==> config.mk <==
export PLATFORM = asap7
export DESIGN_NAME = vga_pixel_mixer
export DESIGN_NICKNAME = d
export VERILOG_FILES = /design/src/rtl/vga_pixel_mixer.sv
export SDC_FILE = /design/constraint.sdc
export NUM_CORES = 1
export LEC_CHECK = 0
export BUFFER_PORTS_ARGS = -buffer_cell BUFx2_ASAP7_75t_R
export CELL_PAD_IN_SITES_DETAIL_PLACEMENT = 0
export CELL_PAD_IN_SITES_GLOBAL_PLACEMENT = 1
export CORE_ASPECT_RATIO = 0.75
export CORE_MARGIN = 1
export CORE_UTILIZATION = 52
export CORNER = TC
export DETAILED_ROUTE_END_ITERATION = 8
export PLACE_DENSITY_LB_ADDON = 0.25
export SYNTH_ARGS = -nofsm -noshare
export SYNTH_HDL_FRONTEND = slang
export SYNTH_SLANG_ARGS = --single-unit
==> constraint.sdc <==
# times in ps, capacitances in fF
create_clock -name clock_25 -period 680 [get_ports clock_25]
set_input_delay 34 -clock clock_25 [delete_from_list [all_inputs] [get_ports clock_25]]
set_output_delay 34 -clock clock_25 [all_outputs]
set_load 2 [all_outputs]
==> src/rtl/vga_pixel_mixer.sv <==
// vga_pixel_mixer
// Colour stage between the VGA timing / game logic and the DAC. Each pixel
// is black during blanking, a palette colour for game pixels, or a
// monochrome ROM pixel (optionally inverted). One palette code can blink
// from a free-running half-period counter. Two registered stages on
// clock_25. Reset is synchronous and active-low.
module vga_pixel_mixer #(
  parameter int COLOR_BITS = 10,
  parameter int CODE_BITS  = 2,
  parameter int BLINK_HALF = 12500000,
  parameter int BLINK_CODE = 2
) (
  input  logic                      clock_25,
  input  logic                      resetn,
  input  logic                      display_area,
  input  logic                      game_enable,
  input  logic [CODE_BITS-1:0]      game_data,
  input  logic                      datarom,
  input  logic                      text_invert,
  input  logic                      blink_en,
  input  logic                      pal_we,
  input  logic [CODE_BITS-1:0]      pal_addr,
  input  logic [3*COLOR_BITS-1:0]   pal_rgb,
  output logic [COLOR_BITS-1:0]     red,
  output logic [COLOR_BITS-1:0]     green,
  output logic [COLOR_BITS-1:0]     blue,
  output logic                      video_active
);

  localparam int PAL_DEPTH = 1 << CODE_BITS;
  localparam int RGB_W     = 3 * COLOR_BITS;
  // A one-cycle half period still needs a one-bit counter.
  localparam int CNT_W     = (BLINK_HALF > 1) ? $clog2(BLINK_HALF) : 1;
  localparam logic [CNT_W-1:0]     CNT_LAST  = CNT_W'(BLINK_HALF - 1);
  localparam logic [CODE_BITS-1:0] BLINK_SEL = CODE_BITS'(BLINK_CODE);

  // Reset colour of palette entry idx: black, green, red, white, then black.
  function automatic logic [RGB_W-1:0] pal_default(input int idx);
    logic [COLOR_BITS-1:0] m;
    logic [COLOR_BITS-1:0] z;
    logic [RGB_W-1:0]      v;
    m = '1;
    z = '0;
    case (idx)
      32'sd0:  v = {z, z, z};
      32'sd1:  v = {z, m, z};
      32'sd2:  v = {m, z, z};
      32'sd3:  v = {m, m, m};
      default: v = {z, z, z};
    endcase
    return v;
  endfunction

  // Run-time writable palette.
  logic [RGB_W-1:0]     r_pal [PAL_DEPTH];

  // Blink generator state.
  logic [CNT_W-1:0]     r_blink_cnt;
  logic                 r_blink_phase;

  // Stage-1 pipeline registers.
  logic                 r_s1_display;
  logic                 r_s1_game;
  logic [CODE_BITS-1:0] r_s1_code;
  logic                 r_s1_rom;
  logic                 r_s1_invert;
  logic                 r_s1_blink;

  // Stage-2 (output) registers.
  logic [COLOR_BITS-1:0] r_red;
  logic [COLOR_BITS-1:0] r_green;
  logic [COLOR_BITS-1:0] r_blue;
  logic                  r_video_active;

  // Combinational stage-2 colour selection.
  logic                 w_blink_hit;
  logic [CODE_BITS-1:0] w_pal_idx;
  logic [RGB_W-1:0]     w_rgb;

  // Palette storage: defaults on reset, otherwise one write per cycle.
  always_ff @(posedge clock_25) begin
    if (!resetn) begin
      for (int i = 0; i < PAL_DEPTH; i++) begin
        r_pal[i] <= pal_default(i);
      end
    end else if (pal_we) begin
      r_pal[pal_addr] <= pal_rgb;
    end
  end

  // Free-running blink counter; the phase flips each time it wraps.
  always_ff @(posedge clock_25) begin
    if (!resetn) begin
      r_blink_cnt   <= '0;
      r_blink_phase <= 1'b0;
    end else if (r_blink_cnt == CNT_LAST) begin
      r_blink_cnt   <= '0;
      r_blink_phase <= ~r_blink_phase;
    end else begin
      r_blink_cnt   <= r_blink_cnt + CNT_W'(1);
      r_blink_phase <= r_blink_phase;
    end
  end

  // Blink applies only to the selected code, while enabled, in the "off" phase.
  always_comb begin
    w_blink_hit = 1'b0;
    if (blink_en && r_blink_phase && (game_data == BLINK_SEL)) begin
      w_blink_hit = 1'b1;
    end else begin
      w_blink_hit = 1'b0;
    end
  end

  // Stage 1: capture pixel attributes and the gated blink flag.
  always_ff @(posedge clock_25) begin
    if (!resetn) begin
      r_s1_display <= 1'b0;
      r_s1_game    <= 1'b0;
      r_s1_code    <= '0;
      r_s1_rom     <= 1'b0;
      r_s1_invert  <= 1'b0;
      r_s1_blink   <= 1'b0;
    end else begin
      r_s1_display <= display_area;
      r_s1_game    <= game_enable;
      r_s1_code    <= game_data;
      r_s1_rom     <= datarom;
      r_s1_invert  <= text_invert;
      r_s1_blink   <= w_blink_hit;
    end
  end

  // A blinking pixel shows palette entry 0 instead of its own code.
  always_comb begin
    w_pal_idx = r_s1_code;
    if (r_s1_blink) begin
      w_pal_idx = '0;
    end else begin
      w_pal_idx = r_s1_code;
    end
  end

  // Colour selection: blanking wins, then game palette, then ROM pixel.
  always_comb begin
    w_rgb = '0;
    if (!r_s1_display) begin
      w_rgb = '0;
    end else if (r_s1_game) begin
      w_rgb = r_pal[w_pal_idx];
    end else if (r_s1_rom ^ r_s1_invert) begin
      w_rgb = '1;
    end else begin
      w_rgb = '0;
    end
  end

  // Stage 2: register the DAC drive and the aligned active flag.
  always_ff @(posedge clock_25) begin
    if (!resetn) begin
      r_red          <= '0;
      r_green        <= '0;
      r_blue         <= '0;
      r_video_active <= 1'b0;
    end else begin
      r_red          <= w_rgb[3*COLOR_BITS-1:2*COLOR_BITS];
      r_green        <= w_rgb[2*COLOR_BITS-1:COLOR_BITS];
      r_blue         <= w_rgb[COLOR_BITS-1:0];
      r_video_active <= r_s1_display;
    end
  end

  assign red          = r_red;
  assign green        = r_green;
  assign blue         = r_blue;
  assign video_active = r_video_active;

endmodule

==> results.sh, run 1 <==
export IMPL_overflow=0
export IMPL_ioPinCount=73
export IMPL_setup_tns_ps=0
export IMPL_cts_root_buffer="BUFx4"
export IMPL_worst_setup_path_end_kind="register"
export IMPL_hold_class="primary input to register"
export IMPL_fp_dieArea_um2=288.1
export IMPL_p_leak_nw=116.9
export IMPL_drt_iter0_markers=152
export IMPL_fp_dieW_um=19.27
export IMPL_initial_utilization_pct=53.20
export IMPL_grt_pass1_vias=7668
export IMPL_gp_congestion=0.5374
export IMPL_grt_pass1_wl_um=3834
export IMPL_yosysUniqueCellTypes=26
export IMPL_grt_total_usage_pct=10.44
export IMPL_ant_nets=0
export IMPL_layout_nets=1008
export IMPL_ys_ff_latch=183
export IMPL_skew_ps=6.501
export IMPL_wl_m2_um=1022
export IMPL_drv_cap=0
export IMPL_grt_max_degree=61
export IMPL_power_density_nw_per_um2=5144
export IMPL_synthesis_instances=847
export IMPL_worstPathRequired_ps=745
export IMPL_seq_area_frac_synth_pct=45.88
export IMPL_wl_per_cell_um=2.226
export IMPL_arrival_ps=444
export IMPL_port_buffers=72
export IMPL_drc=0
export IMPL_dp_hpwl_um=1454
export IMPL_wl_um=2389
export IMPL_area_growth_pct=13.48
export IMPL_regArea_um2=53.36
export IMPL_slew_violations=0
export IMPL_min_period_ps=379.2
export IMPL_syn_cell_area_um2=116.3
export IMPL_synth_top_area_share_pct=45.88
export IMPL_status="completed"
export IMPL_cts_sinks=183
export IMPL_slew_headroom_pct=21.36
export IMPL_dr_max_layer_used="M5"
export IMPL_hold_viol_final=0
export IMPL_synth_area_top_cells="DFFHQNx1 (46%), OAI21x1 (8.5%), AND3x1 (6.6%), AOI21x1 (5.0%), AOI211x1 (4.5%)"
export IMPL_synth_net_count=889
export IMPL_synth_top_area_cell="DFFHQNx1"
export IMPL_layout_drive_gt1_share_pct=27.37
export IMPL_cts_buffers=17
export IMPL_core_area_um2=218.6
export IMPL_finalCritPeriodShare_pct=55.77
export IMPL_synth_avg_cell_area_um2=0.1373
export IMPL_vdd_drop_max_mv=1.839
export IMPL_crit_type="register to register"
export IMPL_clkTransAtPathRegs_ps=17
export IMPL_synth_warnings=1
export IMPL_row_count=47
export IMPL_cts_tree="done"
export IMPL_drt_vias_per_instance=7.514
export IMPL_die_h_um=14.95
export IMPL_postCtsSetupBuffers=0
export IMPL_start_kind="register"
export IMPL_multi_input_area_um2=53.32
export IMPL_n_antenna_cell=0
export IMPL_worstMarginPinSlew_ps=251.7
export IMPL_htreeDepth=4
export IMPL_insertion_delay_ps=87
export IMPL_m4_length_um=203
export IMPL_rsz0062_at_grt="false"
export IMPL_fill_cells=1070
export IMPL_place_area_um2=120.3
export IMPL_finalSetupViolations=0
export IMPL_stdcell_area_um2=132.0
export IMPL_cp_max_fo=55
export IMPL_wl_m3_um=1110
export IMPL_first_pass_iters=4
export IMPL_fmax_mhz=2637
export IMPL_vias=8063
export IMPL_clk_path_buf_depth=2
export IMPL_post_cts_resized=0
[critical path, cell delays in order (launching register included)]
cell	delay (ps)
DFFHQNx1	50
BUFx3	39
INVx2	50
BUFx3	65
AND3x1	47
AOI211x1	17
OAI21x1	16
AOI21x1	19
[final cells by class]
class	count	share of cell area (%)
Sequential cell	183	40.43
Multi-Input combinational cell	492	40.40
Timing Repair Buffer	171	9.589
Clock buffer	25	3.612
Inverter	101	3.380
Tap cell	94	2.077
Clock inverter	7	0.5082
[logic make-up (layout without fill, tap and decap cells)]
family	after synthesis	after routing	share of synthesized area, %
AOI/OAI and AO/OA	246	246	26.43
and+or+nand+nor	238	238	18.30
DFF	183	183	45.88
buffers and inverters	172	304	8.274
xor gates and xnor gates	8	8	1.116
[synth_stat cells]
library cell and count:
DFFHQNx1 183, AND3x1 88, AND2x4 1, BUFx2 69
OAI21x1 85, XNOR2x1 1, OR4x1 6, AOI22x1 30
OA211x2 31, AND2x2 14, XNOR2x2 1, OR3x1 59
AOI21x1 50, OR3x2 1, AND4x1 7, AO21x1 20
AND3x2 1, BUFx3 2, AOI211x1 30, NOR3x1 1
XOR2x2 6, OR5x1 4, INVx1 101, NOR2x1 5
NAND2x1 44, OR2x2 7
[state kept, by name, indices dropped and copies added (netlist names), 2 cells and up]
name	flops
red	10
r_blink_cnt	24
r_pal	120
green	10
blue	10
r_s1_code	2
[worst paths after layout]
check,slack [ps],cells after the start,to,startpoint
worst max-delay path,301,7,blue[3],r_s1_code[0]
worst min-delay path,3,4,r_pal[1][21],pal_rgb[21]
worst max register to register,301,7,blue[3],r_s1_code[0]
worst min register to register,55,1,r_pal[3][22],r_pal[3][22]
[cells in the final DEF, fill, tap and decap left out, drive strengths merged]
| master | count |
|---|---|
| BUF | 196 |
| DFFHQN | 183 |
| INV | 108 |
| AND3 | 89 |
| OAI21 | 85 |
| OR3 | 60 |
| AOI21 | 50 |
| NAND2 | 44 |
| OA211 | 31 |
| AOI211 | 30 |
| AOI22 | 30 |
| AO21 | 20 |
| AND2 | 15 |
| OR2 | 7 |
| AND4 | 7 |
| XOR2 | 6 |
| OR4 | 6 |
| NOR2 | 5 |
| OR5 | 4 |
| XNOR2 | 2 |
| NOR3 | 1 |
[per-stage QoR]
stage	util (%)	worst slack [ps]	std cells	hold WS (ps)	power, mW
CTS	60.14	323.1	1066	0.5877	0.6799
global route	60.37	304.1	1073	0.03900	0.6937
global placement	55.02	326.2	955	53.19	0.4107
floorplan	-	384.6	847	35.85	0.3991
finish	60.37	300.8	1073	2.979	0.6789
detailed placement	55.02	319.1	955	53.29	0.4114
[report_power, final]
part / internal, mW / switching (mW)
combinational: 0.0283 / 0.0426
sequential: 0.332 / 0.00585
clock: 0.149 / 0.121
[layer usage]
layer | vias to the layer above | global-route usage (%)
M1 | 3141 | -
M2 | 4420 | 26.45
M3 | 437 | 19.53
M4 | 65 | 2.558
M5 | 0 | 2.524
M6 | 0 | 0
M7 | - | 0
[repair_timing]
action | in CTS | in global routing
endpoints found under the setup margin | 0 | 0
hold endpoints to repair | 127 | 8
hold buffers | 79 | 7
Power figures use the tool's default switching activity.
==> run 2: changes to the inputs <==
- ABC_AREA: not set -> 1
- CORE_UTILIZATION: 52 -> 48
- clock period: 680 -> 390 ps (I/O delays scaled with it)
==> run 2 against run 1 <==
  * Count of clock-buffer cells in the layout fell by 2
  * Highest routed layer unchanged
  * Cell count rose by 16%
  * Core utilization fell by 3.0 points
  * Largest cell class is now multi-input combinational cells
  * Critical path depth did not move
  * Largest power group unchanged
==> results.sh, run 2 <==
export IMPL_hold_class="primary input to register"
export IMPL_regToRegStartpoint="r_blink_cnt[20]"
export IMPL_min_period_ps=289.3
export IMPL_clkTransAtPathRegs_ps=20
export IMPL_worst_setup_path_end_kind="register"
export IMPL_synthArstFlopShare_pct=0
export IMPL_min_to="r_pal[0][24]"
export IMPL_layout_nets=1169
export IMPL_largestRegisters="r_pal (120), r_blink_cnt (24)"
export IMPL_crit_type="register to register"
export IMPL_seq_area_frac_synth_pct=43.02
export IMPL_fill_cells=1395
export IMPL_synthesis_instances=932
export IMPL_synth_top_area_cell="DFFHQNx1"
export IMPL_cts_tree="done"
export IMPL_synth_top_area_share_pct=43.02
export IMPL_postCtsSetupBuffers=0
export IMPL_ioPinCount=73
export IMPL_cts_root_buffer="BUFx4"
export IMPL_final_common_cell="BUFx2"
export IMPL_ant_nets=0
export IMPL_grt_pass1_wl_um=3866
export IMPL_synth_area_top_cells="DFFHQNx1 (43%), AO22x2 (8.2%), NAND2x1 (6.9%), AOI21x1 (6.5%), INVx1 (5.7%)"
export IMPL_vias=8309
export IMPL_yosysUniqueCellTypes=25
export IMPL_row_count=51
export IMPL_layout_common_cells="BUFx2 (219), DFFHQNx1 (183), INVx1 (161)"
export IMPL_whs_path_depth=5
export IMPL_drt_iter0_markers=148
export IMPL_vdd_drop_max_mv=3.682
export IMPL_overflow=0
export IMPL_dp_hpwl_um=1486
export IMPL_worstMarginPinSlew_ps=211.8
export IMPL_drv_cap=0
export IMPL_grt_pass1_vias=7829
export IMPL_insertion_delay_ps=86
export IMPL_cts_sinks=183
export IMPL_cp_max_fo=15
export IMPL_synth_avg_cell_area_um2=0.1331
export IMPL_regMostFlops="r_pal"
export IMPL_first_pass_iters=3
export IMPL_synth_net_count=974
export IMPL_worstRegToRegCells=7
export IMPL_grt_total_usage_pct=9.319
export IMPL_initial_utilization_pct=48.64
export IMPL_drt_vias_per_instance=6.690
export IMPL_r2r_slack_ps=101
export IMPL_grt_max_degree=47
export IMPL_power_density_nw_per_um2=8524
export IMPL_cts_buffers=17
export IMPL_place_area_um2=129.4
export IMPL_layout_drive_gt1_share_pct=35.53
export IMPL_gp_congestion=0.5351
export IMPL_hp_start="pal_rgb[24]"
export IMPL_skew_ps=6.035
export IMPL_ys_ff_latch=183
export IMPL_synth_warnings=1
export IMPL_synth_ff_type="DFFHQNx1"
export IMPL_finalSetupViolations=0
export IMPL_area_growth_pct=17.88
export IMPL_yosysMostFrequentCell="DFFHQNx1"
export IMPL_slew_violations=0
export IMPL_core_area_um2=255.0
export IMPL_r2r_end="r_blink_cnt[23]"
export IMPL_stdcell_area_um2=146.2
export IMPL_yosys_top_cells_count="DFFHQNx1 (183), INVx1 (163), NAND2x1 (98), AO22x2 (70), AOI21x1 (69)"
export IMPL_syn_cell_area_um2=124.0
export IMPL_wl_per_cell_um=1.935
export IMPL_finalCritPeriodShare_pct=74.17
export IMPL_start_kind="register"
export IMPL_rsz0062_at_grt="false"
export IMPL_worstPathRequired_ps=460
export IMPL_slew_headroom_pct=33.80
export IMPL_port_buffers=72
export IMPL_largest_register_ffs=120
export IMPL_fp_dieArea_um2=327.4
export IMPL_p_leak_nw=126.6
export IMPL_status="completed"
export IMPL_wl_um=2403
export IMPL_fmax_mhz=3457
export IMPL_die_h_um=15.92
export IMPL_clk_path_buf_depth=2
export IMPL_setup_tns_ps=0
export IMPL_hold_viol_final=0
export IMPL_drc=0
export IMPL_fp_dieW_um=20.56
export IMPL_htreeDepth=4
export IMPL_n_antenna_cell=0
export IMPL_arrival_ps=360
[run 2: changes by cell type after synthesis, sizes merged, moves of 10 or more]
cell   change
AO22      +70
INV       +64
NOR2      +61
OR3       -59
NAND2     +55
OAI21     -46
OA211     -31
AND2      +27
AND3      -26
AOI21     +19
AO21      -18
BUF       -12
AOI22     -10
[run 2: layer usage]
metal | track usage [%] | routed length, um
M5 | 2.056 | 52
M6 | 0 | 0
M4 | 2.302 | 144
M3 | 17.91 | 1100
M7 | 0 | 0
M2 | 23.10 | 1105
[run 2: cell families (layout without fill, tap and decap cells)]
| group | Yosys count | count (layout) | synth area share (%) |
|---|---|---|---|
| AOI/OAI and AO/OA | 230 | 230 | 25.11 |
| xor gates and xnor gates | 15 | 15 | 1.939 |
| buffers and inverters | 224 | 432 | 9.591 |
| DFF | 183 | 183 | 43.02 |
| and+or+nand+nor | 280 | 280 | 20.35 |
[run 2: report_power, final]
group	switching (mW)	internal, mW
registers	0.0137	0.581
logic	0.0799	0.0638
clock network	0.221	0.287
total	0.315	0.932
[run 2: how the worst max path moves through the flow]
stage	from	slack (ps)	end	cells past startpoint
after detailed placement	r_blink_cnt[20]	101	r_blink_cnt[20]	7
after global placement	r_blink_cnt[20]	104	r_blink_cnt[20]	7
final	r_blink_cnt[20]	101	r_blink_cnt[23]	7
after CTS	r_blink_cnt[20]	101	r_blink_cnt[23]	7
after floorplan	r_blink_cnt[5]	140	r_blink_cnt[12]	6
after global routing	r_blink_cnt[20]	90	r_blink_cnt[23]	7
[run 2: critical path: stages, from the launching register on]
cell	delay [ps]
DFFHQNx1	69
NOR2x1	31
NAND2x1	24
NOR2x1	16
NAND2x1	21
OAI21x1	44
BUFx6f	46
AOI21x1	18
[run 2: per-stage QoR]
stage | instances | utilization [%] | hold slack, ps | worst slack [ps] | power (mW)
after floorplan | 932 | - | 23.54 | 139.5 | 0.7122
after global placement | 1064 | 50.75 | 42.36 | 104.3 | 0.7360
after detailed placement | 1064 | 50.75 | 42.50 | 100.9 | 0.7366
after CTS | 1241 | 57.30 | 2.288 | 101.2 | 1.251
after global routing | 1242 | 57.33 | 1.707 | 89.65 | 1.274
final | 1242 | 57.33 | 6.115 | 100.7 | 1.246
[run 2: layout make-up]
| class | instances | area (um^2) | share of cell area (%) |
|---|---|---|---|
| multi-input cells | 525 | 58.79 | 40.20 |
| flip-flops and latches | 183 | 53.36 | 36.49 |
| repair buffers | 235 | 17.67 | 12.08 |
| inverters | 165 | 7.275 | 4.976 |
| clock buffers | 23 | 5.074 | 3.470 |
| well taps | 102 | 2.974 | 2.034 |
| clock inverters | 9 | 1.079 | 0.7379 |
[run 2: repair_timing]
item                                   CTS  global route
endpoints found under the hold margin  138             1
hold buffers                           145             1
gates resized for setup                  0             0
==> run 3: changes to the inputs <==
- CORE_UTILIZATION: 48 -> 44
- clock period: 390 -> 260 ps (I/O delays scaled with it)
==> run 3 against run 2 <==
  * Cell count rose by 3.8%
  * Sequential share of layout area fell by 0.78 points
  * Combinational power increased by 57%
  * Critical path type unchanged
  * Count of clock-buffer cells in the layout unchanged
  * Critical path depth increased by 1
  * Non-clock buffer count rose by 43
  * Sequential cell count stayed put
  * Register-to-register slack got worse by 91 ps
  * Core utilization fell by 3.3 points
==> results.sh, run 3 (synthesis gave the netlist of run 2 again) <==
export IMPL_clkTransAtPathRegs_ps=18
export IMPL_r2r_end="r_blink_cnt[16]"
export IMPL_cpPeakStageDelay_ps=68
export IMPL_p_leak_nw=131.6
export IMPL_worstSetupPathDepth=8
export IMPL_setup_tns_ps=0
export IMPL_core_area_um2=276.6
export IMPL_initial_utilization_pct=44.84
export IMPL_area_growth_pct=20.46
export IMPL_whs_path_depth=5
export IMPL_row_count=53
export IMPL_first_pass_iters=3
export IMPL_layout_nets=1212
export IMPL_drt_vias_per_instance=6.461
export IMPL_crit_slowest_cell="DFFHQNx1"
export IMPL_wl_per_cell_um=1.966
export IMPL_p_total_mw=1.798
export IMPL_largest_register_ffs=120
export IMPL_layout_drive_gt1_share_pct=37.87
export IMPL_cts_root_buffer="BUFx4"
export IMPL_ioPinCount=73
export IMPL_start_kind="register"
export IMPL_place_area_um2=132.3
export IMPL_dp_hpwl_um=1624
export IMPL_insertion_delay_ps=87
export IMPL_arrival_ps=327
export IMPL_drt_iter0_markers=116
export IMPL_min_to="r_pal[1][23]"
export IMPL_regArea_um2=53.36
export IMPL_drv_cap=0
export IMPL_power_switching_mw=0.4620
export IMPL_sw_frac_of_total_pct=25.69
export IMPL_skew_ps=6.398
export IMPL_cp_top_family="simple AND/OR/NAND/NOR gates"
export IMPL_hold_viol_final=0
export IMPL_fmax_mhz=3999
export IMPL_largestRegisters="r_pal (120), r_blink_cnt (24)"
export IMPL_fp_dieArea_um2=353.8
export IMPL_overflow=0
export IMPL_gp_congestion=0.5317
export IMPL_cts_buffers=17
export IMPL_worstRegToRegCells=8
export IMPL_slew_violations=0
export IMPL_rsz0062_at_grt="false"
export IMPL_p_seq_share_pct=49.7
export IMPL_n_antenna_cell=0
export IMPL_htreeDepth=4
export IMPL_port_buffers=72
export IMPL_r2r_slack_ps=10
export IMPL_power_frac_clock_pct=37.8
export IMPL_worstMarginPinSlew_ps=87.34
export IMPL_status="completed"
export IMPL_regMostFlops="r_pal"
export IMPL_hp_start="pal_rgb[23]"
export IMPL_grt_max_degree=41
export IMPL_crit_type="register to register"
export IMPL_stdcell_area_um2=149.4
export IMPL_vias=8328
export IMPL_final_cells=1289
export IMPL_worst_setup_path_end_kind="register"
export IMPL_multi_input_area_um2=58.79
export IMPL_post_cts_resized=0
export IMPL_min_period_ps=250.1
export IMPL_clk_path_buf_depth=2
export IMPL_grt_pass1_wl_um=4060
export IMPL_fp_dieW_um=21.39
export IMPL_slew_headroom_pct=72.71
export IMPL_cts_sinks=183
export IMPL_final_common_cell="BUFx2"
export IMPL_grt_total_usage_pct=9.040
export IMPL_finalSetupViolations=0
export IMPL_regToRegStartpoint="r_blink_cnt[5]"
export IMPL_critPathBufInv=1
export IMPL_cp_max_fo=5
export IMPL_die_h_um=16.54
export IMPL_p_int_mw=1.336
export IMPL_ant_nets=0
export IMPL_grt_pass1_vias=8041
export IMPL_fill_cells=1508
export IMPL_finalCritPeriodShare_pct=96.18
export IMPL_worstPathRequired_ps=337
export IMPL_power_density_nw_per_um2=12030
export IMPL_vdd_drop_max_mv=4.352
export IMPL_cp_cell_sequence="NOR2x1 > NAND2x1 > NOR2x1 > NAND2x1 > BUFx3 > NOR2x1 > NAND2x1 > AOI21x1"
export IMPL_dp_cells=1095
export IMPL_cts_tree="done"
export IMPL_hold_class="primary input to register"
export IMPL_wl_um=2534
export IMPL_power_frac_comb_pct=12.6
export IMPL_layout_common_cells="BUFx2 (235), DFFHQNx1 (183), INVx1 (161)"
export IMPL_drc=0
-- run 3: cell count changes in the layout (fill, tap and decap cells not counted), sizes merged --
cell / previous run / this run
BUF: 258 / 301
-- run 3: final cells by class --
class,instances,area share (%)
Inverter,165,4.869
Multi-Input combinational cell,525,39.34
Clock buffer,23,2.937
Sequential cell,183,35.71
Clock inverter,9,0.6440
Tap cell,106,2.069
Timing Repair Buffer,278,14.43
-- run 3: worst min-delay path, cell delays in order --
cell	delay [ps]
BUFx2	15
BUFx2	17
BUFx2	17
BUFx2	20
AO22x2	22
-- run 3: power by group through the flow --
stage	clock, mW	combinational [mW]	sequential, mW
2_1_floorplan	0	0.148	0.920
3_3_place_gp	0	0.189	0.922
3_5_place_dp	0	0.190	0.922
4_1_cts	0.687	0.226	0.894
5_1_grt	0.711	0.239	0.893
6_report	0.679	0.226	0.893
-- run 3: repair_timing --
action / in CTS / in global routing
hold endpoints to repair: 134 / 6
endpoints found under the setup margin: 0 / 4
setup buffers: 0 / 1
hold buffers: 157 / 4
-- run 3: worst max path at each step --
stage / start / end
floorplan: r_blink_cnt[5] / r_blink_cnt[12]
global placement: r_blink_cnt[5] / r_blink_cnt[15]
detailed placement: r_blink_cnt[0] / r_blink_cnt[16]
CTS: r_blink_cnt[0] / r_blink_cnt[21]
global route: r_blink_cnt[0] / r_blink_cnt[21]
finish: r_blink_cnt[5] / r_blink_cnt[16]
-- run 3: routing by layer --
metal	share of wire, %	track usage, %	wire length (um)
M6	0	0	0
M7	0	0	0
M2	44	22.20	1125
M4	6.2	2.271	156
M3	47	17.67	1199
M5	2.1	1.986	54
-- run 3: per-stage QoR --
stage,utilization (%),hold WS (ps),setup WS [ps]
floorplan,-,17.04,9.538
global placement,47.81,38.15,15.47
detailed placement,47.81,38.10,12.99
CTS,53.88,0.7479,7.208
global route,54.02,0.006189,0.4851
finish,54.02,4.496,9.939
